This design was run with a modified .lib file in place of the original IHP SG13G2 PDK's. Gate delays, capacitances and power were changed (see the excerpt below), so these are not the results of the original IHP SG13G2. The PDK's .lef, .gds and wire RC files are unchanged.

$ cat config.mk
export PLATFORM = ihp-sg13g2
export DESIGN_NAME = cache_lookup_ctrl
export DESIGN_NICKNAME = d
export VERILOG_FILES = /design/src/rtl/cache_lookup_ctrl.sv
export SDC_FILE = /design/constraint.sdc
export NUM_CORES = 1
export LEC_CHECK = 0
export ABC_AREA = 1
export BUFFER_PORTS_ARGS = -buffer_cell sg13g2_buf_2
export CAP_MARGIN = 20
export CORE_MARGIN = 20
export CORE_UTILIZATION = 60
export DETAILED_ROUTE_END_ITERATION = 8
export LIB_FILES = /design/modified/sg13g2_stdcell_typ_1p20V_25C.lib
export PLACE_DENSITY = 0.84
export RECOVER_POWER = 100
export SYNTH_ARGS = -nofsm -noshare
export SYNTH_HDL_FRONTEND = slang
export SYNTH_SLANG_ARGS = --single-unit
$ cat constraint.sdc
create_clock -name clk -period 1.03 [get_ports clk]
set_input_delay 0.0515 -clock clk [delete_from_list [all_inputs] [get_ports clk]]
set_output_delay 0.0515 -clock clk [all_outputs]
set_load 0.02 [all_outputs]
$ cat src/rtl/cache_lookup_ctrl.sv
// Lookup and fill controller for a 4-line fully associative cache.
// Read requests are compared against four stored tags. A hit returns the
// cached word; a miss reads the word from memory and fills a victim line.
// Every cycle it drives hit/index into the downstream LRU unit and takes
// that unit's lru_line as the replacement victim once all lines are valid.
// Ports:
//   clk, reset           clock, async active-high reset (shared with LRU unit)
//   req_valid/req_addr   request in; req_ready is high only while idle
//   resp_valid/data/hit  one-cycle response strobe with data and hit flag
//   mem_req/mem_addr     level memory read request, held until mem_valid
//   mem_valid/mem_data   one-cycle memory read return
//   lru_line             LRU unit's least-recently-used line
//   lru_hit/lru_index    LRU touch: 1 = touch lru_index, 0 = touch lru_line
module cache_lookup_ctrl #(
  parameter int unsigned ADDR_W = 8,
  parameter int unsigned DATA_W = 8
) (
  input  logic              clk,
  input  logic              reset,
  input  logic              req_valid,
  input  logic [ADDR_W-1:0] req_addr,
  output logic              req_ready,
  output logic              resp_valid,
  output logic [DATA_W-1:0] resp_data,
  output logic              resp_hit,
  output logic              mem_req,
  output logic [ADDR_W-1:0] mem_addr,
  input  logic              mem_valid,
  input  logic [DATA_W-1:0] mem_data,
  input  logic [1:0]        lru_line,
  output logic              lru_hit,
  output logic [1:0]        lru_index
);

  localparam int unsigned LINES = 4;
  localparam int unsigned IDX_W = 2;

  typedef enum logic [2:0] {IDLE, COMPARE, MISS, FILL, RESP} state_t;

  state_t state, state_nx;

  logic [LINES-1:0]  valid;
  logic [ADDR_W-1:0] tag  [LINES];
  logic [DATA_W-1:0] data [LINES];

  logic [ADDR_W-1:0] addr_q;
  logic [IDX_W-1:0]  victim_q;
  logic              all_valid_q;
  logic [IDX_W-1:0]  last_line;

  logic [LINES-1:0]  match_q, match_req;
  logic [IDX_W-1:0]  hit_idx_q, hit_idx_req, free_idx, victim_c, last_line_nx;
  logic              hit_q, hit_req;

  logic              req_ready_nx, resp_valid_nx, resp_hit_nx, mem_req_nx, lru_hit_nx;
  logic [DATA_W-1:0] resp_data_nx;
  logic [ADDR_W-1:0] mem_addr_nx;
  logic [IDX_W-1:0]  lru_index_nx;

  // Tag match against the latched address (COMPARE) and the incoming one
  // (so the COMPARE-cycle LRU touch can be registered at the accept edge).
  // Descending scan leaves the lowest matching / lowest invalid index.
  always_comb begin
    match_q     = '0;
    match_req   = '0;
    hit_idx_q   = '0;
    hit_idx_req = '0;
    free_idx    = '0;
    for (int i = LINES - 1; i >= 0; i--) begin
      match_q[i]   = valid[i] && (tag[i] == addr_q);
      match_req[i] = valid[i] && (tag[i] == req_addr);
      if (match_q[i])   hit_idx_q   = IDX_W'(i);
      if (match_req[i]) hit_idx_req = IDX_W'(i);
      if (!valid[i])    free_idx    = IDX_W'(i);
    end
  end

  assign hit_q    = |match_q;
  assign hit_req  = |match_req;
  assign victim_c = (&valid) ? lru_line : free_idx;

  // State register
  always_ff @(posedge clk or posedge reset) begin
    if (reset) state <= IDLE;
    else       state <= state_nx;
  end

  // Next-state logic
  always_comb begin
    state_nx = state;
    case (state)
      IDLE:    if (req_valid) state_nx = COMPARE;
      COMPARE: state_nx = hit_q ? RESP : MISS;
      MISS:    if (mem_valid) state_nx = FILL;
      FILL:    state_nx = RESP;
      RESP:    state_nx = IDLE;
      default: state_nx = IDLE;
    endcase
  end

  // Most recently touched line; drives the idempotent LRU re-touch
  always_comb begin
    last_line_nx = last_line;
    if (state == COMPARE && hit_q)       last_line_nx = hit_idx_q;
    else if (state == MISS && mem_valid) last_line_nx = victim_q;
  end

  // Control datapath: address latch, victim choice, valid bits
  always_ff @(posedge clk or posedge reset) begin
    if (reset) begin
      valid       <= '0;
      addr_q      <= '0;
      victim_q    <= '0;
      all_valid_q <= 1'b0;
      last_line   <= '0;
    end else begin
      if (state == IDLE && req_valid) addr_q <= req_addr;
      if (state == COMPARE && !hit_q) begin
        victim_q    <= victim_c;
        all_valid_q <= &valid;
      end
      last_line <= last_line_nx;
      if (state == MISS && mem_valid) valid[victim_q] <= 1'b1;
    end
  end

  // Tag/data storage; contents are qualified by valid so need no reset
  always_ff @(posedge clk) begin
    if (state == MISS && mem_valid) begin
      tag[victim_q]  <= addr_q;
      data[victim_q] <= mem_data;
    end
  end

  // Output logic: values for the state being entered, registered below
  always_comb begin
    req_ready_nx  = 1'b0;
    resp_valid_nx = 1'b0;
    resp_hit_nx   = resp_hit;
    resp_data_nx  = resp_data;
    mem_req_nx    = 1'b0;
    mem_addr_nx   = mem_addr;
    lru_hit_nx    = 1'b1;
    lru_index_nx  = last_line_nx;
    if (state == COMPARE && hit_q) begin
      resp_hit_nx  = 1'b1;
      resp_data_nx = data[hit_idx_q];
    end else if (state == MISS && mem_valid) begin
      resp_hit_nx  = 1'b0;
      resp_data_nx = mem_data;
    end
    case (state_nx)
      IDLE:    req_ready_nx = 1'b1;
      COMPARE: if (hit_req) lru_index_nx = hit_idx_req;
      MISS: begin
        mem_req_nx  = 1'b1;
        mem_addr_nx = addr_q;
      end
      // With all lines valid the victim is lru_line itself, so touch it
      FILL: begin
        lru_hit_nx   = !all_valid_q;
        lru_index_nx = victim_q;
      end
      RESP:    resp_valid_nx = 1'b1;
      default: req_ready_nx = 1'b0;
    endcase
  end

  // Output registers
  always_ff @(posedge clk or posedge reset) begin
    if (reset) begin
      req_ready  <= 1'b1;
      resp_valid <= 1'b0;
      resp_hit   <= 1'b0;
      resp_data  <= '0;
      mem_req    <= 1'b0;
      mem_addr   <= '0;
      lru_hit    <= 1'b1;
      lru_index  <= '0;
    end else begin
      req_ready  <= req_ready_nx;
      resp_valid <= resp_valid_nx;
      resp_hit   <= resp_hit_nx;
      resp_data  <= resp_data_nx;
      mem_req    <= mem_req_nx;
      mem_addr   <= mem_addr_nx;
      lru_hit    <= lru_hit_nx;
      lru_index  <= lru_index_nx;
    end
  end

endmodule

$ cat ihp-sg13g2_excerpts/config.mk
# Excerpt of ihp-sg13g2/config.mk
# A value set with ?= is a default, which the design's own settings replace.
export DONT_USE_CELLS += \
sg13g2_lgcp_1 \
sg13g2_sighold \
sg13g2_slgcp_1 \
sg13g2_dfrbp_2
export CORE_MARGIN ?= 17.5
export PLACE_DENSITY ?= 0.65
export MIN_ROUTING_LAYER    ?= Metal2
export MAX_ROUTING_LAYER    ?= Metal5
$ cat ihp-sg13g2_excerpts/tech.lef
# Excerpt of ihp-sg13g2/lef/sg13g2_tech.lef
LAYER Metal1
  TYPE ROUTING ;
  DIRECTION HORIZONTAL ;
  PITCH 0.42 ;
  WIDTH 0.16 ;
END Metal1
LAYER Metal2
  TYPE ROUTING ;
  DIRECTION VERTICAL ;
  PITCH 0.48 ;
  WIDTH 0.20 ;
END Metal2
LAYER Metal3
  TYPE ROUTING ;
  DIRECTION HORIZONTAL ;
  PITCH 0.42 ;
  WIDTH 0.20 ;
END Metal3
LAYER Metal4
  TYPE ROUTING ;
  DIRECTION VERTICAL ;
  PITCH 0.48 ;
  WIDTH 0.20 ;
END Metal4
LAYER Metal5
  TYPE ROUTING ;
  DIRECTION HORIZONTAL ;
  PITCH 0.42 ;
  WIDTH 0.20 ;
END Metal5
# Excerpt of ihp-sg13g2/lef/sg13g2_stdcell.lef
SITE CoreSite
  CLASS CORE ;
  SIZE 0.48 BY 3.78 ;
END CoreSite
$ cat ihp-sg13g2_excerpts/setRC.tcl
# Excerpt of ihp-sg13g2/setRC.tcl
# Resistance in kohm and capacitance in pF, per um of wire. Final timing uses extracted values instead.
set_layer_rc -layer Metal2 -resistance 2.53519E-03 -capacitance 1.69121E-04
set_layer_rc -layer Metal3 -resistance 1.54329E-03 -capacitance 1.82832E-04
set_layer_rc -layer Metal4 -resistance 6.31424E-04 -capacitance 1.66454E-04
set_layer_rc -layer Metal5 -resistance 6.84051E-04 -capacitance 8.57431E-05
set_wire_rc -signal -resistance 2.07259E-03 -capacitance 1.73072E-04
set_wire_rc -clock -resistance 2.48603E-03 -capacitance 1.44812E-04
$ cat ihp-sg13g2_excerpts/modified/cells.lib
/* modified .lib: these are not the original PDK's values */
/* Excerpt of the modified library that the flow read. It holds, for a selection of cell families,
   the type with the most total area after synthesis (run 1). Some cells of the worst setup path
   after layout (run 1) are included. Delay tables are given for some arcs of that path, cut to the
   rows and columns near its slews and loads. Where several tables fit an arc's edges, the slowest
   sets its delay; tables that set no delay on this path are left out. The other tables are samples,
   cut to their first index points. Other cells, attributes and tables are omitted. */
/* /design/modified/sg13g2_stdcell_typ_1p20V_25C.lib (modified) */
library (sg13g2_stdcell_typ_1p20V_25C) {
  delay_model : table_lookup;
  capacitive_load_unit (1,pf);
  leakage_power_unit : "1pW";
  time_unit : "1ns";
  voltage_unit : "1V";
  nom_voltage : 1.2;
  power_lut_template (POWER_7x7ds1) {
    variable_1 : input_transition_time;
    variable_2 : total_output_net_capacitance;
  }
  lu_table_template (TIMING_DELAY_7x7ds1) {
    variable_1 : input_net_transition;
    variable_2 : total_output_net_capacitance;
  }
  power_lut_template (passive_POWER_7x1ds1) {
    variable_1 : input_transition_time;
  }
  cell (sg13g2_a21oi_1) {
    area : 9.072;
    cell_leakage_power : 61.8176;
    pin (Y) {
      direction : "output";
      function : "!((A1*A2)+B1)";
      timing () {
        related_pin : "A1";
        timing_sense : negative_unate;
        timing_type : combinational;
        cell_rise (TIMING_DELAY_7x7ds1) {
          index_1 ("0.0186, 0.0966, 0.174");
          index_2 ("0.001, 0.0234, 0.039");
          values ( \
            "0.0300225, 0.11437, 0.171991", \
            "0.0464946, 0.135144, 0.193036", \
            "0.0555114, 0.152609, 0.211238" \
          );
        }
      }
    }
    pin (A1) {
      direction : "input";
      capacitance : 0.00280295;
    }
    pin (A2) {
      direction : "input";
      capacitance : 0.00283603;
    }
    pin (B1) {
      direction : "input";
      capacitance : 0.00267681;
    }
  }
  cell (sg13g2_buf_1) {
    area : 7.2576;
    pin (X) {
      direction : "output";
      function : "A";
      timing () {
        related_pin : "A";
        timing_sense : positive_unate;
        timing_type : combinational;
        cell_fall (TIMING_DELAY_7x7ds1) {
          index_1 ("0.0186, 0.0966, 0.174");
          index_2 ("0.001, 0.0234, 0.039, 0.0648");
          values ( \
            "0.0442666, 0.0906284, 0.11993, 0.168141", \
            "0.0718043, 0.119394, 0.148751, 0.197001", \
            "0.0885536, 0.13731, 0.166758, 0.215137" \
          );
        }
      }
    }
    pin (A) {
      direction : "input";
      capacitance : 0.00203705;
    }
  }
  cell (sg13g2_buf_8) {
    area : 23.5872;
    cell_leakage_power : 464.102;
    pin (X) {
      direction : "output";
      function : "A";
    }
    pin (A) {
      direction : "input";
      capacitance : 0.0077092;
    }
  }
  cell (sg13g2_dfrbpq_1) {
    area : 48.9888;
    cell_leakage_power : 398.202;
    pin (Q) {
      direction : "output";
      function : "IQ";
      timing () {
        related_pin : "CLK";
        timing_sense : non_unate;
        timing_type : rising_edge;
        cell_rise (TIMING_DELAY_7x7ds1) {
          index_1 ("0.0186, 0.0966, 0.174");
          index_2 ("0.0234, 0.039, 0.0648, 0.108");
          values ( \
            "0.137365, 0.164221, 0.20878, 0.282896", \
            "0.161015, 0.187943, 0.232281, 0.306446", \
            "0.176855, 0.203776, 0.248107, 0.322249" \
          );
        }
      }
    }
    pin (CLK) {
      direction : "input";
      capacitance : 0.00274198;
      internal_power () {
        rise_power (passive_POWER_7x1ds1) {
          index_1 ("0.0186, 0.0966, 0.174");
          values ( \
            "0.0145818, 0.0140719, 0.0141067" \
          );
        }
      }
    }
    pin (D) {
      direction : "input";
      capacitance : 0.00140542;
    }
    pin (RESET_B) {
      direction : "input";
      capacitance : 0.00503579;
    }
    ff (IQ,IQN) {
      clear : "RESET_B'";
      clocked_on : "CLK";
      next_state : "D";
    }
  }
  cell (sg13g2_inv_1) {
    area : 5.4432;
    cell_leakage_power : 25.8313;
    pin (Y) {
      direction : "output";
      function : "!(A)";
      timing () {
        related_pin : "A";
        timing_sense : negative_unate;
        timing_type : combinational;
        cell_rise (TIMING_DELAY_7x7ds1) {
          index_1 ("0.0186, 0.0966");
          index_2 ("0.001, 0.0234");
          values ( \
            "0.0108993, 0.0449954", \
            "0.0211117, 0.0675109" \
          );
        }
      }
    }
    pin (A) {
      direction : "input";
      capacitance : 0.0029248;
    }
  }
  cell (sg13g2_mux2_1) {
    area : 18.144;
    cell_leakage_power : 128.096;
    pin (X) {
      direction : "output";
      function : "(!S*A0)+(S*A1)";
      timing () {
        related_pin : "A0";
        timing_sense : positive_unate;
        timing_type : combinational;
        cell_rise (TIMING_DELAY_7x7ds1) {
          index_1 ("0.0186, 0.0966");
          index_2 ("0.001, 0.0234");
          values ( \
            "0.0653205, 0.123709", \
            "0.0946831, 0.153347" \
          );
        }
      }
    }
    pin (A0) {
      direction : "input";
      capacitance : 0.00266933;
    }
    pin (A1) {
      direction : "input";
      capacitance : 0.00276923;
    }
    pin (S) {
      direction : "input";
      capacitance : 0.0048483;
    }
  }
  cell (sg13g2_nand2_1) {
    area : 7.2576;
    cell_leakage_power : 43.0602;
    pin (Y) {
      direction : "output";
      function : "!(A*B)";
      internal_power () {
        related_pin : "B";
        rise_power (POWER_7x7ds1) {
          index_1 ("0.0186, 0.0966");
          index_2 ("0.001, 0.0234, 0.039");
          values ( \
            "0.00289641, 0.00311548, 0.00307883", \
            "0.00266989, 0.00291335, 0.00292106" \
          );
        }
      }
    }
    pin (A) {
      direction : "input";
      capacitance : 0.00251076;
    }
    pin (B) {
      direction : "input";
      capacitance : 0.00259096;
    }
  }
  cell (sg13g2_nand3_1) {
    area : 9.072;
    pin (Y) {
      direction : "output";
      function : "!(A*B*C)";
      timing () {
        related_pin : "C";
        timing_sense : negative_unate;
        timing_type : combinational;
        cell_rise (TIMING_DELAY_7x7ds1) {
          index_1 ("0.0966, 0.174");
          index_2 ("0.001, 0.0234");
          values ( \
            "0.0395223, 0.0893389", \
            "0.050739, 0.112127" \
          );
        }
      }
    }
    pin (A) {
      direction : "input";
      capacitance : 0.0025054;
    }
    pin (B) {
      direction : "input";
      capacitance : 0.00261826;
    }
    pin (C) {
      direction : "input";
      capacitance : 0.00259188;
    }
  }
  cell (sg13g2_o21ai_1) {
    area : 9.072;
    cell_leakage_power : 58.2544;
    pin (Y) {
      direction : "output";
      function : "!((A1+A2)*B1)";
      timing () {
        related_pin : "A1";
        timing_sense : negative_unate;
        timing_type : combinational;
        cell_rise (TIMING_DELAY_7x7ds1) {
          index_1 ("0.0186, 0.0966, 0.174");
          index_2 ("0.001, 0.0234, 0.039");
          values ( \
            "0.0441154, 0.147594, 0.218449", \
            "0.0629299, 0.168981, 0.240024", \
            "0.0751634, 0.187285, 0.258587" \
          );
        }
      }
      internal_power () {
        related_pin : "B1";
        rise_power (POWER_7x7ds1) {
          index_1 ("0.0186, 0.0966, 0.174");
          index_2 ("0.001, 0.0234");
          values ( \
            "0.0025029, 0.00326191", \
            "0.00227624, 0.00291308", \
            "0.00249538, 0.00269929" \
          );
        }
      }
    }
    pin (A1) {
      direction : "input";
      capacitance : 0.00367499;
    }
    pin (A2) {
      direction : "input";
      capacitance : 0.00364125;
    }
    pin (B1) {
      direction : "input";
      capacitance : 0.0034985;
    }
  }
  cell (sg13g2_or4_1) {
    area : 14.5152;
    cell_leakage_power : 58.3312;
    pin (X) {
      direction : "output";
      function : "(A+B+C+D)";
      timing () {
        related_pin : "A";
        timing_sense : positive_unate;
        timing_type : combinational;
        cell_rise (TIMING_DELAY_7x7ds1) {
          index_1 ("0.0186, 0.0966, 0.174");
          index_2 ("0.001, 0.0234, 0.039");
          values ( \
            "0.052689, 0.107009, 0.141473", \
            "0.0862914, 0.140492, 0.174968", \
            "0.109511, 0.164675, 0.199026" \
          );
        }
      }
    }
    pin (A) {
      direction : "input";
      capacitance : 0.00201852;
    }
    pin (B) {
      direction : "input";
      capacitance : 0.00194778;
    }
    pin (C) {
      direction : "input";
      capacitance : 0.00192222;
    }
    pin (D) {
      direction : "input";
      capacitance : 0.00185819;
    }
  }
  cell (sg13g2_tiehi) {
    area : 7.2576;
    cell_leakage_power : 29.6137;
    pin (L_HI) {
      direction : "output";
      function : "1";
    }
  }
  cell (sg13g2_xnor2_1) {
    area : 14.5152;
    cell_leakage_power : 81.8021;
    pin (Y) {
      direction : "output";
      function : "!(A^B)";
      timing () {
        related_pin : "A";
        timing_sense : positive_unate;
        timing_type : combinational;
        when : "B";
        cell_rise (TIMING_DELAY_7x7ds1) {
          index_1 ("0.0966, 0.174");
          index_2 ("0.001, 0.0234, 0.039");
          values ( \
            "0.0571505, 0.0950802, 0.11899", \
            "0.0688078, 0.107348, 0.13135" \
          );
        }
      }
    }
    pin (A) {
      direction : "input";
      capacitance : 0.00421634;
    }
    pin (B) {
      direction : "input";
      capacitance : 0.00381623;
    }
  }
}
# results with the modified .lib
; Use of the excerpt's cells after synthesis (run 1)
[synth_cell_usage]
columns = cell, count, total_area_um2
row1 = dfrbpq_1, 106, 5192.8
row2 = nand2_1, 204, 1480.6
row3 = o21ai_1, 103, 934.4
row4 = inv_1, 121, 658.6
row5 = nand3_1, 68, 616.9
row6 = xnor2_1, 26, 377.4
row7 = buf_8, 11, 259.5
row8 = buf_1, 12, 87.1
row9 = a21oi_1, 7, 63.5
row10 = or4_1, 2, 29.0
row11 = mux2_1, 1, 18.1
row12 = tiehi, 1, 7.3
row13 = other types (13), 70, 811.0
row14 = total, 732, 10536.2

; Cell delays on the worst setup path of the routed design (run 1)
; Extracted parasitics: loads include the wires, and delays are computed at the effective capacitance, not at the whole load.
[layout_launch]
path_type = register to register
launch_clock_arrival_ns = 0.2721
[layout_path_arcs]
columns = cell, arc, edges, input_wire_delay_ns, in_slew_ns, fanout, output_load_pF, cell_delay_ns, t_out_ns
row1 = dfrbpq_1, CLK -> Q, rise -> rise, 0.0000, 0.0364, 6, 0.0430, 0.1759, 0.4480
row2 = xnor2_1, A -> Y, rise -> rise, 0.0009, 0.1111, 1, 0.0035, 0.0636, 0.5125
row3 = nand2_1, A -> Y, rise -> fall, 0.0000, 0.0364, 1, 0.0058, 0.0360, 0.5485
row4 = inv_1, A -> Y, fall -> rise, 0.0000, 0.0295, 1, 0.0036, 0.0164, 0.5649
row5 = nand4_1, B -> Y, rise -> fall, 0.0000, 0.0128, 1, 0.0063, 0.0712, 0.6362
row6 = inv_1, A -> Y, fall -> rise, 0.0001, 0.0662, 1, 0.0063, 0.0270, 0.6632
row7 = nand2_2, B -> Y, rise -> fall, 0.0001, 0.0218, 7, 0.0404, 0.0767, 0.7399
row8 = buf_1, A -> X, fall -> fall, 0.0010, 0.0815, 5, 0.0185, 0.1033, 0.8442
row9 = buf_1, A -> X, fall -> fall, 0.0001, 0.0556, 8, 0.0356, 0.1270, 0.9713
row10 = nand3_1, C -> Y, fall -> rise, 0.0002, 0.0971, 1, 0.0034, 0.0450, 1.0166
row11 = nand3_1, B -> Y, rise -> fall, 0.0000, 0.0312, 1, 0.0065, 0.0582, 1.0749
row12 = nand2_1, B -> Y, fall -> rise, 0.0001, 0.0499, 1, 0.0078, 0.0372, 1.1122
row13 = nand2_1, A -> Y, rise -> fall, 0.0001, 0.0310, 1, 0.0070, 0.0381, 1.1504
row14 = nand2_1, A -> Y, fall -> rise, 0.0001, 0.0392, 1, 0.0024, 0.0209, 1.1714
[layout_path_end]
t_arrival_ns = 1.1714
required_time_ns = 1.2272
path_slack_ns = 0.0558

# results with the modified .lib
==> qor.csv, run 1 <==
stage;metric;value;unit
route;DRC;0;
final_layout;n_diodes;0;
placement;GPL Wtd Cong;0.4785;
floorplan;Die Area;0.02976;mm^2
synthesis;largest area contributor in the netlist;dfrbpq_1;
synthesis;Post-Syn Area per Cell;14.39;um^2
critical_path;delay of the slowest critical-path stage;0.18;ns
critical_path;Setup crit end kind;register;
synthesis;top cells by area, synth;dfrbpq_1, nand2_1, o21ai_1;
power;power per cell area;1715;mW/mm^2
grt;total congestion overflow;0;
grt;initial antenna violation count;0;
floorplan;initial core utilization;0.6211;
timing;final setup vio count;0;
critical_path;crit path kind;reg2reg;
timing;Slew Limit Fails;0;
critical_path;kind of start point of the critical path;register;
final_layout;Non-Filler Instances;894;
flow_run;Max Cap Viol;0;
final_layout;Layout area overhead;13.19;%
route;Metal4 wire length;971;um
clock_network;CTS tree;done;
floorplan;die height;172.5;um
worst_hold_path;hold path start;all_valid_q;
synthesis;number of synthesized register bits;106;
power;Int Power;15520;uW
clock_network;TritonCTS Buffers;17;
timing;Max Freq;1026;MHz
grt;aggregate global-route resource usage;0.09675;
floorplan;row count;34;
power;clock share of power;0.146;
timing;min Tclk post-route;0.9742;ns
route;drt wl/cell;23.30;um
clock_network;insertion delay to the later sink of the worst-skew pair;0.27;ns
synthesis;Post-Synthesis Cells;732;
clock_network;CTS root buf;buf_4;
power;static leakage;0.2154;uW
clock_network;# H-tree levels;4;
critical_path;Most Frequent Cell on Critical Path;nand2_1;
synthesis;mapped cell area;0.01054;mm^2
critical_path;CP Launch Point;addr_q[6];
critical_path;Worst Path Required;1.23;ns
timing;pin slew with the least headroom to its limit;0.2463;ns
grt;largest net degree at the start of global routing;17;
route;DRC marker count from the first detailed-route iteration;342;
timing;final worst-path cycle share;0.9459;
worst_hold_path;HP Class;reg2reg;
synthesis;sequential share of the synthesized area;0.4929;
route;Metal3 routed WL;9.303;mm
final_layout;commonest non-fill, non-tap cell in the layout;nand2_1;
floorplan;CORE AREA;0.01696;mm^2
route;final wirelength;20.83;mm
critical_path;Worst Path Max Fanout;8;
timing;Worst Skew;0.009838;ns
floorplan;# Taps;0;
worst_hold_path;Hold Crit Depth;2;
critical_path;arrival time worst endpoint;1.17;ns
route;Routed Metal2 length;10.53;mm
final_layout;# nets final;912;
synthesis;Unique masters post-synth;25;
run_status;status;complete, but fails checks;
critical_path;Critical R2R Launch;addr_q[6];
timing;final hold vios;0;
clock_network;clock slew at reported path FFs;0.04;ns
route;Via Count;5235;
placement;port bufs;44;
power;VDD IR max;34.99;mV
critical_path;Max stage delay cell, worst path;dfrbpq_1;
floorplan;DIE WIDTH;172.5;um
critical_path;FF-to-FF path depth;13;
route;antenna viol nets, final;0;
power;switching pwr;4931;uW
timing;RSZ-0062 raised after global routing;false;
synthesis;Synth top area share;0.4929;
placement;HPWL after detailed placement;15.74;mm
grt;global-route wire length before repair;32.68;mm
timing;Setup TNS;0;ns
final_layout;filler instances;793;
run_status;failing checks;max-fanout violations;
placement;post-place setup slack;0.1028;ns
critical_path;CP cell instances;xnor2_1, nand2_1, inv_1, nand4_1, inv_1, nand2_2, buf_1, buf_1, nand3_1, nand3_1, nand2_1, nand2_1, nand2_1;
timing;final worst slack;0.05575;ns
power;register share of total power;0.564;
timing;max-fanout violation count;1;
power;share of total power in combinational logic;0.291;
synthesis;Yosys warning count;1;
route;DR pass1 iterations;5;
placement;total placed cells including tap cells;845;
final_layout;most frequent cells in the layout;nand2_1, inv_1, dfrbpq_1;
clock_network;Sink Count;106;
final_layout;layout cell share with drive strength beyond 1;0.06600;
clock_network;clk buf depth;2;
synthesis;top_reg_cell synth;dfrbpq_1;
grt;number of global-route vias before repair;5172;
timing;slew margin rel.;0.9018;
route;vias per inst;5.856;
floorplan;num ports;45;
power;Net Sw Frac;0.2410;
[power by group through the flow]
| stage | Sequential (uW) | Clock (uW) | Combinational, uW |
|---|---|---|---|
| after floorplan | 11300 | 0 | 5210 |
| after global placement | 11500 | 0 | 5630 |
| after detailed placement | 11600 | 0 | 5800 |
| after CTS | 11500 | 2970 | 5960 |
| after global routing | 11700 | 3130 | 6530 |
| final | 11500 | 2980 | 5940 |
[Yosys cell counts, types with 3 or more instances]
master    count
inv_1       121
buf_1        12
buf_4         3
nand2_2       9
buf_2        12
o21ai_1     103
inv_4         3
nand4_1      11
buf_8        11
xnor2_1      26
dfrbpq_1    106
inv_8         3
nand3_1      68
nand2b_1     19
a21oi_1       7
nand2_1     204
[flip-flops by register name (all words and copies together) (netlist names)]
| register | cells |
|---|---|
| addr_q | 8 |
| lru_index | 2 |
| mem_addr | 8 |
| data | 32 |
| state | 2 |
| lru_hit | 1 |
| victim_q | 2 |
| resp_data | 8 |
| mem_req | 1 |
| req_ready | 1 |
| resp_hit | 1 |
| last_line | 2 |
| resp_valid | 1 |
| valid | 4 |
| tag | 32 |
| all_valid_q | 1 |
[area by class of cell]
cell class	instances	area, um^2	share of cell area
inverter	129	758.4	0.06359
sequential	106	5193	0.4354
tie	64	464.5	0.03895
clock inverter	6	32.66	0.002738
multi-input combinational	456	3990	0.3345
timing repair buffer	116	1096	0.09189
clock buffer	17	391.9	0.03286
[path summary, 6_finish.rpt]
kind                                      to  slack [ns]
worst min-delay path                 lru_hit        0.17
worst max-delay path            resp_data[2]        0.06
worst max register to register  resp_data[2]        0.06
min in group asynchronous            lru_hit        0.28
worst min register to register       lru_hit        0.17
max in group asynchronous          addr_q[5]        0.31
[per-layer routing]
metal | vias to the layer above | global-route usage | share of wire
Metal1 | 2617 | - | -
Metal5 | - | 0 | 0.0015
Metal2 | 2409 | 0.2412 | 0.51
Metal3 | 201 | 0.1543 | 0.45
Metal4 | 8 | 0.001239 | 0.047
[repair_timing]
| item | in CTS | in global routing |
|---|---|---|
| gates resized for setup | 0 | 4 |
| setup endpoints to repair | 0 | 7 |
| setup buffers | 0 | 4 |
| hold endpoints to repair | 51 | 2 |
| hold buffers | 21 | 1 |
[per-stage QoR]
stage          area, um^2  utilization  total power [uW]  hold WS (ns)
6_report            11930       0.7030             20460        0.1673
5_1_grt             11930       0.7030             21330        0.1762
4_1_cts             11920       0.7026             20460     0.0003492
3_5_place_dp        11150       0.6573             17380        0.1619
3_3_place_gp        11150       0.6573             17130        0.1604
2_1_floorplan       10990            -             16560        0.1261
[worst max-delay path: cells and delay by family (launching register included)]
family	cells	cell delay, ns
xor gates and xnor gates	1	0.06
buffers and inverters	4	0.28
DFF	1	0.18
and+or+nand+nor	8	0.40
[cell families (layout without fill, tap and decap cells)]
family / Yosys count / after routing / share of synthesized area
xor+xnor: 26 / 26 / 0.03582
simple gates: 316 / 316 / 0.2426
compound gates: 113 / 113 / 0.09815
flops: 106 / 106 / 0.4929
other cells: 1 / 64 / 0.0006888
buf+inv: 169 / 268 / 0.1281
mux: 1 / 1 / 0.001722
No activity file was read; power rests on OpenSTA's default activity.
==> run 2, diff against run 1 <==
--- a/config.mk
+++ b/config.mk
@@ -9,10 +9,10 @@
 export BUFFER_PORTS_ARGS = -buffer_cell sg13g2_buf_2
 export CAP_MARGIN = 20
 export CORE_MARGIN = 20
-export CORE_UTILIZATION = 60
+export CORE_UTILIZATION = 55
 export DETAILED_ROUTE_END_ITERATION = 8
 export LIB_FILES = /design/modified/sg13g2_stdcell_typ_1p20V_25C.lib
-export PLACE_DENSITY = 0.84
+export PLACE_DENSITY = 0.78
 export RECOVER_POWER = 100
 export SYNTH_ARGS = -nofsm -noshare
 export SYNTH_HDL_FRONTEND = slang
# results with the modified .lib
==> qor.csv, run 2 (synthesis gave the netlist of run 1 again) <==
stage;metric;value;unit;change
final_layout;Layout area overhead;12.16;%;was 13.19%
critical_path;Worst Path Required;1.22;ns;was 1.23 ns
route;vias per inst;5.627;;was 5.856
grt;initial antenna violation count;0;;unchanged
critical_path;Worst Path Max Fanout;8;;unchanged
critical_path;kind of start point of the critical path;register;;unchanged
placement;GPL Wtd Cong;0.4698;;was 0.4785
placement;total placed cells including tap cells;842;;was 845
floorplan;# Taps;0;;unchanged
final_layout;Non-Filler Instances;885;;was 894
timing;final setup vio count;0;;unchanged
final_layout;layout cell share with drive strength beyond 1;0.06328;;was 0.06600
placement;placed instance area;0.01114;mm^2;was 0.01115 mm^2
timing;Max Freq;1068;MHz;was 1026 MHz
power;Power Total;20250;uW;was 20460 uW
grt;number of global-route vias before repair;5037;;was 5172
critical_path;Most Frequent Cell on Critical Path;nand2_1;;unchanged
clock_network;post_cts resized;0;;unchanged
clock_network;CTS tree;done;;unchanged
critical_path;arrival time worst endpoint;1.13;ns;was 1.17 ns
route;DRC marker count from the first detailed-route iteration;303;;was 342
floorplan;die height;178.4;um;was 172.5 um
route;DR pass1 iterations;5;;unchanged
route;Metal3 routed WL;9.151;mm;was 9.303 mm
clock_network;# H-tree levels;4;;unchanged
final_layout;final instance area;0.01182;mm^2;was 0.01193 mm^2
critical_path;end of the critical path;resp_data[1];;was resp_data[2]
critical_path;CP cell instances;inv_2, nand2_1, nand4_1, inv_1, nand3_1, nand2_2, nand2_2, nand2_2, buf_1, nand2b_1, nand3_1, nand2_1, nand2_1, nand2_1;;was xnor2_1, nand2_1, inv_1, nand4_1, inv_1, nand2_2, buf_1, buf_1, nand3_1, nand3_1, nand2_1, nand2_1, nand2_1
final_layout;# nets final;903;;was 912
timing;Setup TNS;0;ns;unchanged
grt;aggregate global-route resource usage;0.08801;;was 0.09675
route;Via Count;4980;;was 5235
final_layout;n_diodes;0;;unchanged
clock_network;clock slew at reported path FFs;0.03;ns;was 0.04 ns
critical_path;delay of the slowest critical-path stage;0.17;ns;was 0.18 ns
critical_path;buffers plus inverters on the worst setup path;3;;was 4
critical_path;worst r2r dst;resp_data[1];;was resp_data[2]
worst_hold_path;HP Class;in2async;;was reg2reg
final_layout;most frequent cells in the layout;nand2_1, inv_1, dfrbpq_1;;unchanged
critical_path;Setup crit end kind;register;;unchanged
route;antenna viol nets, final;0;;unchanged
clock_network;TritonCTS Buffers;17;;unchanged
final_layout;largest registers;data x32, tag x32;;unchanged
timing;final worst-path cycle share;0.9087;;was 0.9459
power;static leakage;0.2499;uW;was 0.2154 uW
grt;largest net degree at the start of global routing;17;;unchanged
critical_path;CP Launch Point;addr_q[6];;unchanged
clock_network;CTS root buf;buf_4;;unchanged
critical_path;Critical R2R Launch;addr_q[6];;unchanged
route;final wirelength;19.83;mm;was 20.83 mm
floorplan;DIE WIDTH;178.4;um;was 172.5 um
critical_path;CP top delay family;simple AND/OR/NAND/NOR gates;;unchanged
grt;total congestion overflow;0;;unchanged
floorplan;initial core utilization;0.5761;;was 0.6211
clock_network;Hold Buf Count CTS;19;;was 21
run_status;failing checks;max-fanout violations;;unchanged
placement;HPWL after detailed placement;15.62;mm;was 15.74 mm
critical_path;Max stage delay cell, worst path;dfrbpq_1;;unchanged
power;power per cell area;1713;mW/mm^2;was 1715 mW/mm^2
timing;Hold Slack;0.001767;ns;was 0.1673 ns
route;Routed Metal2 length;9.807;mm;was 10.53 mm
route;top layer in use;Metal5;;unchanged
floorplan;row count;35;;was 34
flow_run;Max Cap Viol;0;;unchanged
timing;slew margin rel.;0.8968;;was 0.9018
critical_path;FF-to-FF path depth;14;;was 13
critical_path;r2r setup slk;0.09;ns;was 0.06 ns
timing;final hold vios;0;;unchanged
critical_path;Worst path depth;14;;was 13
clock_network;Sink Count;106;;unchanged
timing;max-fanout violation count;1;;unchanged
timing;Worst Skew;0.004756;ns;was 0.009838 ns
power;VDD IR max;27.45;mV;was 34.99 mV
floorplan;Die Area;0.03183;mm^2;was 0.02976 mm^2
clock_network;insertion delay to the later sink of the worst-skew pair;0.27;ns;about the same
timing;RSZ-0062 raised after global routing;false;;unchanged
route;DRC;0;;unchanged
grt;global-route wire length before repair;32.18;mm;was 32.68 mm
critical_path;crit path kind;reg2reg;;unchanged
clock_network;clk buf depth;2;;unchanged
floorplan;num ports;45;;unchanged
placement;port bufs;44;;unchanged
route;Metal4 wire length;852;um;was 971 um
route;drt wl/cell;22.41;um;was 23.30 um
run_status;status;complete, but fails checks;;unchanged
timing;Slew Limit Fails;0;;unchanged
timing;min Tclk post-route;0.9359;ns;was 0.9742 ns
floorplan;CORE AREA;0.01829;mm^2;was 0.01696 mm^2
clock_network;Post-CTS Setup Bufs;0;;unchanged
timing;pin slew with the least headroom to its limit;0.2588;ns;was 0.2463 ns
final_layout;commonest non-fill, non-tap cell in the layout;nand2_1;;unchanged
## run 2: cell count changes in the layout (fill, tap and decap cells not counted)
cell,before,now
inv_1,128,127
dlygate4sd3_1,22,20
nand2_1,203,206
nand2_2,10,7
buf_4,3,1
buf_1,70,64
buf_2,22,23
inv_4,3,2
inv_2,1,3
## run 2: worst min-delay path by stage
stage,start,endpoint
floorplan,req_addr[6],addr_q[6]
global placement,all_valid_q,lru_hit
detailed placement,all_valid_q,lru_hit
CTS,reset,all_valid_q
global route,reset,victim_q[0]
finish,reset,victim_q[0]
## run 2: per-layer routing
layer	GRT usage	up-vias
Metal1	-	2593
Metal2	0.2173	2232
Metal3	0.1420	151
Metal4	0.001145	4
Metal5	0	-
## run 2: final cells by class
| class | count | area [um^2] |
|---|---|---|
| Fill cell | 990 | 6472 |
| Sequential cell | 106 | 5193 |
| Multi-Input combinational cell | 456 | 3979 |
| Timing Repair Buffer | 107 | 999.7 |
| Inverter | 129 | 756.6 |
| Tie cell | 64 | 464.5 |
| Clock buffer | 17 | 391.9 |
| Clock inverter | 6 | 32.66 |
## run 2: through the flow
step | util | setup slack [ns]
2_1_floorplan | - | 0.2238
3_3_place_gp | 0.6091 | 0.1462
3_5_place_dp | 0.6091 | 0.1246
4_1_cts | 0.6493 | 0.1121
5_1_grt | 0.6461 | 0.006510
6_report | 0.6461 | 0.09405
## run 2: power breakdown
group          switching (uW)  internal, uW
combinational            2920          2870
sequential                888         10600
clock                     976          1970
## run 2: worst reg2reg max path, stage by stage, from the launching register on
cell      delay (ns)
dfrbpq_1        0.17
inv_2           0.07
nand2_1         0.03
nand4_1         0.08
inv_1           0.03
nand3_1         0.08
nand2_2         0.04
nand2_2         0.04
nand2_2         0.04
buf_1           0.13
nand2b_1        0.06
nand3_1         0.03
nand2_1         0.03
nand2_1         0.02
nand2_1         0.03
==> run 3, diff against run 2 <==
--- a/config.mk
+++ b/config.mk
@@ -5,7 +5,7 @@
 export SDC_FILE = /design/constraint.sdc
 export NUM_CORES = 1
 export LEC_CHECK = 0
-export ABC_AREA = 1
+export ABC_AREA = 0
 export BUFFER_PORTS_ARGS = -buffer_cell sg13g2_buf_2
 export CAP_MARGIN = 20
 export CORE_MARGIN = 20
# results with the modified .lib
==> qor.csv, run 3 <==
stage;metric;value;unit;change
clock_network;Sink Count;106;;unchanged
grt;initial antenna violation count;0;;unchanged
critical_path;r2r setup slk;0.05;ns;was 0.09 ns
floorplan;initial core utilization;0.5772;;was 0.5761
floorplan;CORE AREA;0.01727;mm^2;was 0.01829 mm^2
timing;slew margin rel.;0.9077;;was 0.8968
timing;RSZ-0062 raised after global routing;true;;was false
synthesis;largest area contributor in the netlist;dfrbpq_1;;unchanged
route;DR pass1 iterations;5;;unchanged
synthesis;top cells by area, synth;dfrbpq_1, mux2_1, xor2_1;;was dfrbpq_1, nand2_1, o21ai_1
synthesis;most numerous cell in the Yosys netlist;dfrbpq_1;;was nand2_1
critical_path;crit path kind;reg2reg;;unchanged
clock_network;clock slew at reported path FFs;0.03;ns;about the same
power;power per cell area;1755;mW/mm^2;was 1713 mW/mm^2
final_layout;largest registers;data x32, tag x32;;unchanged
critical_path;FF-to-FF path depth;8;;was 14
grt;global-route wire length before repair;28.03;mm;was 32.18 mm
floorplan;die height;174.6;um;was 178.4 um
floorplan;Die Area;0.03050;mm^2;was 0.03183 mm^2
grt;aggregate global-route resource usage;0.08096;;was 0.08801
final_layout;most frequent cells in the layout;dfrbpq_1, mux2_1, tiehi;;was nand2_1, inv_1, dfrbpq_1
critical_path;Critical R2R Launch;addr_q[6];;unchanged
worst_hold_path;Worst Hold Path EP;lru_hit;;
critical_path;Worst Path Max Fanout;8;;unchanged
final_layout;# nets final;651;;was 903
floorplan;# Taps;0;;unchanged
worst_hold_path;hold path start;all_valid_q;;
route;final wirelength;17.86;mm;was 19.83 mm
timing;min Tclk post-route;0.9807;ns;was 0.9359 ns
route;DRC marker count from the first detailed-route iteration;181;;was 303
critical_path;Worst Path Required;1.22;ns;about the same
synthesis;Unique masters post-synth;37;;was 25
synthesis;top_reg_cell synth;dfrbpq_1;;unchanged
critical_path;delay of the slowest critical-path stage;0.17;ns;about the same
synthesis;Post-Synthesis Cells;474;;was 732
timing;final worst-path cycle share;0.9521;;was 0.9087
critical_path;worst r2r dst;resp_data[4];;was resp_data[1]
clock_network;TritonCTS Buffers;17;;unchanged
critical_path;CP cell instances;xor2_1, nor3_1, and4_1, buf_1, buf_4, nand2_1, a221oi_1, a21o_1;;was inv_2, nand2_1, nand4_1, inv_1, nand3_1, nand2_2, nand2_2, nand2_2, buf_1, nand2b_1, nand3_1, nand2_1, nand2_1, nand2_1
route;drt wl/cell;28.21;um;was 22.41 um
timing;final setup vio count;0;;unchanged
final_layout;commonest non-fill, non-tap cell in the layout;dfrbpq_1;;was nand2_1
synthesis;number of synthesized register bits;106;;unchanged
critical_path;arrival time worst endpoint;1.17;ns;was 1.13 ns
route;DRC;0;;unchanged
clock_network;CTS tree;done;;unchanged
flow_run;Max Cap Viol;0;;unchanged
critical_path;kind of start point of the critical path;register;;unchanged
grt;total congestion overflow;0;;unchanged
placement;post-place setup slack;0.04881;ns;was 0.1246 ns
clock_network;clk buf depth;2;;unchanged
final_layout;layout cell share with drive strength beyond 1;0.1153;;was 0.06328
route;antenna viol nets, final;0;;unchanged
timing;max-fanout violation count;1;;unchanged
route;Via Count;3718;;was 4980
placement;GPL Wtd Cong;0.4925;;was 0.4698
timing;Max Freq;1020;MHz;was 1068 MHz
timing;pin slew with the least headroom to its limit;0.2314;ns;was 0.2588 ns
floorplan;row count;34;;was 35
synthesis;Post-Syn Area per Cell;21.03;um^2;was 14.39 um^2
clock_network;insertion delay to the later sink of the worst-skew pair;0.27;ns;about the same
timing;Slew Limit Fails;0;;unchanged
timing;Setup TNS;0;ns;unchanged
clock_network;CTS root buf;buf_4;;unchanged
grt;number of global-route vias before repair;4025;;was 5037
floorplan;num ports;45;;unchanged
final_layout;n_diodes;0;;unchanged
synthesis;mapped cell area;0.009970;mm^2;was 0.01054 mm^2
final_layout;filler instances;820;;was 990
placement;HPWL after detailed placement;13.51;mm;was 15.62 mm
grt;largest net degree at the start of global routing;17;;unchanged
run_status;failing checks;max-fanout violations;;unchanged
timing;final hold vios;0;;unchanged
synthesis;Synth top cells by count;dfrbpq_1, mux2_1, xor2_1, nand2_1, xnor2_1;;was nand2_1, inv_1, dfrbpq_1, o21ai_1, nand3_1
final_layout;Storage cell area;0.005196;mm^2;was 0.005193 mm^2
worst_hold_path;Hold Crit Depth;1;;
floorplan;DIE WIDTH;174.6;um;was 178.4 um
critical_path;Setup crit end kind;register;;unchanged
timing;final worst slack;0.04932;ns;was 0.09405 ns
critical_path;Max stage delay cell, worst path;nor3_1;;was dfrbpq_1
placement;port bufs;44;;unchanged
clock_network;# H-tree levels;4;;unchanged
final_layout;Multi-input gate area;0.004052;mm^2;was 0.003979 mm^2
synthesis;Synth top area share;0.5208;;was 0.4929
route;vias per inst;5.874;;was 5.627
final_layout;Layout area overhead;14.09;%;was 12.16%
power;static leakage;0.2441;uW;was 0.2499 uW
run_status;status;complete, but fails checks;;unchanged
synthesis;sequential share of the synthesized area;0.5208;;was 0.4929
worst_hold_path;HP Class;reg2reg;;was in2async
synthesis;Yosys warning count;1;;unchanged
power;VDD IR max;12.21;mV;was 27.45 mV
timing;Worst Skew;0.005848;ns;was 0.004756 ns
[run 3: metrics by stage]
step                instance area (um^2)  utilization  hold slack [ns]  power (uW)  instances
floorplan                          10430            -           0.1081       16400        537
global placement                   10640       0.6158           0.1605       16920        588
detailed placement                 10640       0.6158           0.1592       17100        588
CTS                                11400       0.6602           0.1629       20160        632
global route                       11370       0.6585           0.1740       20690        633
finish                             11370       0.6585           0.1619       19970        633
[run 3: critical path: cells and delay by family (launching register included)]
kind                   cells  cell delay, ns
AO/OA/AOI/OAI              2            0.16
XOR/XNOR                   1            0.07
buffers and inverters      2            0.20
flip-flops                 1            0.14
AND/OR/NAND/NOR            3            0.34
[run 3: cell type report]
cell class	instances	area share
clock inverters	6	0.002871
tie cells	64	0.04084
repair buffers	115	0.1002
multi-input cells	307	0.3562
flip-flops and latches	106	0.4568
inverters	18	0.008614
clock buffers	17	0.03446
[run 3: per-layer routing]
| layer | wire (um) | up-vias | GRT usage |
|---|---|---|---|
| Metal1 | - | 1949 | - |
| Metal2 | 9365 | 1701 | 0.1994 |
| Metal3 | 7996 | 68 | 0.1299 |
| Metal4 | 493 | 0 | 0.002802 |
| Metal5 | 0 | - | 0 |
[run 3: logic make-up after synthesis]
kind of cell | after synthesis | share of synthesized area
flip-flops | 106 | 0.5208
other | 1 | 0.0007279
AO/OA/AOI/OAI | 51 | 0.05641
AND/OR/NAND/NOR | 111 | 0.1086
XOR/XNOR | 64 | 0.09318
buffers and inverters | 60 | 0.07207
multiplexers | 81 | 0.1481
[run 3: power by group]
part	internal (uW)	switching, uW
Clock	1970	963
Sequential	10800	960
Combinational	3270	2010
[run 3: worst max path at each step]
stage	to	startpoint	slack, ns	depth (start not counted)
global placement	resp_data[4]	addr_q[4]	0.08	8
floorplan	mem_addr[6]	addr_q[5]	0.1	10
global route	resp_data[6]	addr_q[4]	-0.002	8
detailed placement	resp_data[1]	addr_q[0]	0.05	8
CTS	resp_data[7]	addr_q[0]	0.04	8
finish	resp_data[4]	addr_q[6]	0.05	8
[run 3: what timing repair did]
action,4_1_cts,5_1_grt
hold endpoints to repair,49,0
resized for setup,0,4
setup endpoints to repair,0,15
hold buffers,21,0
setup buffers,0,1
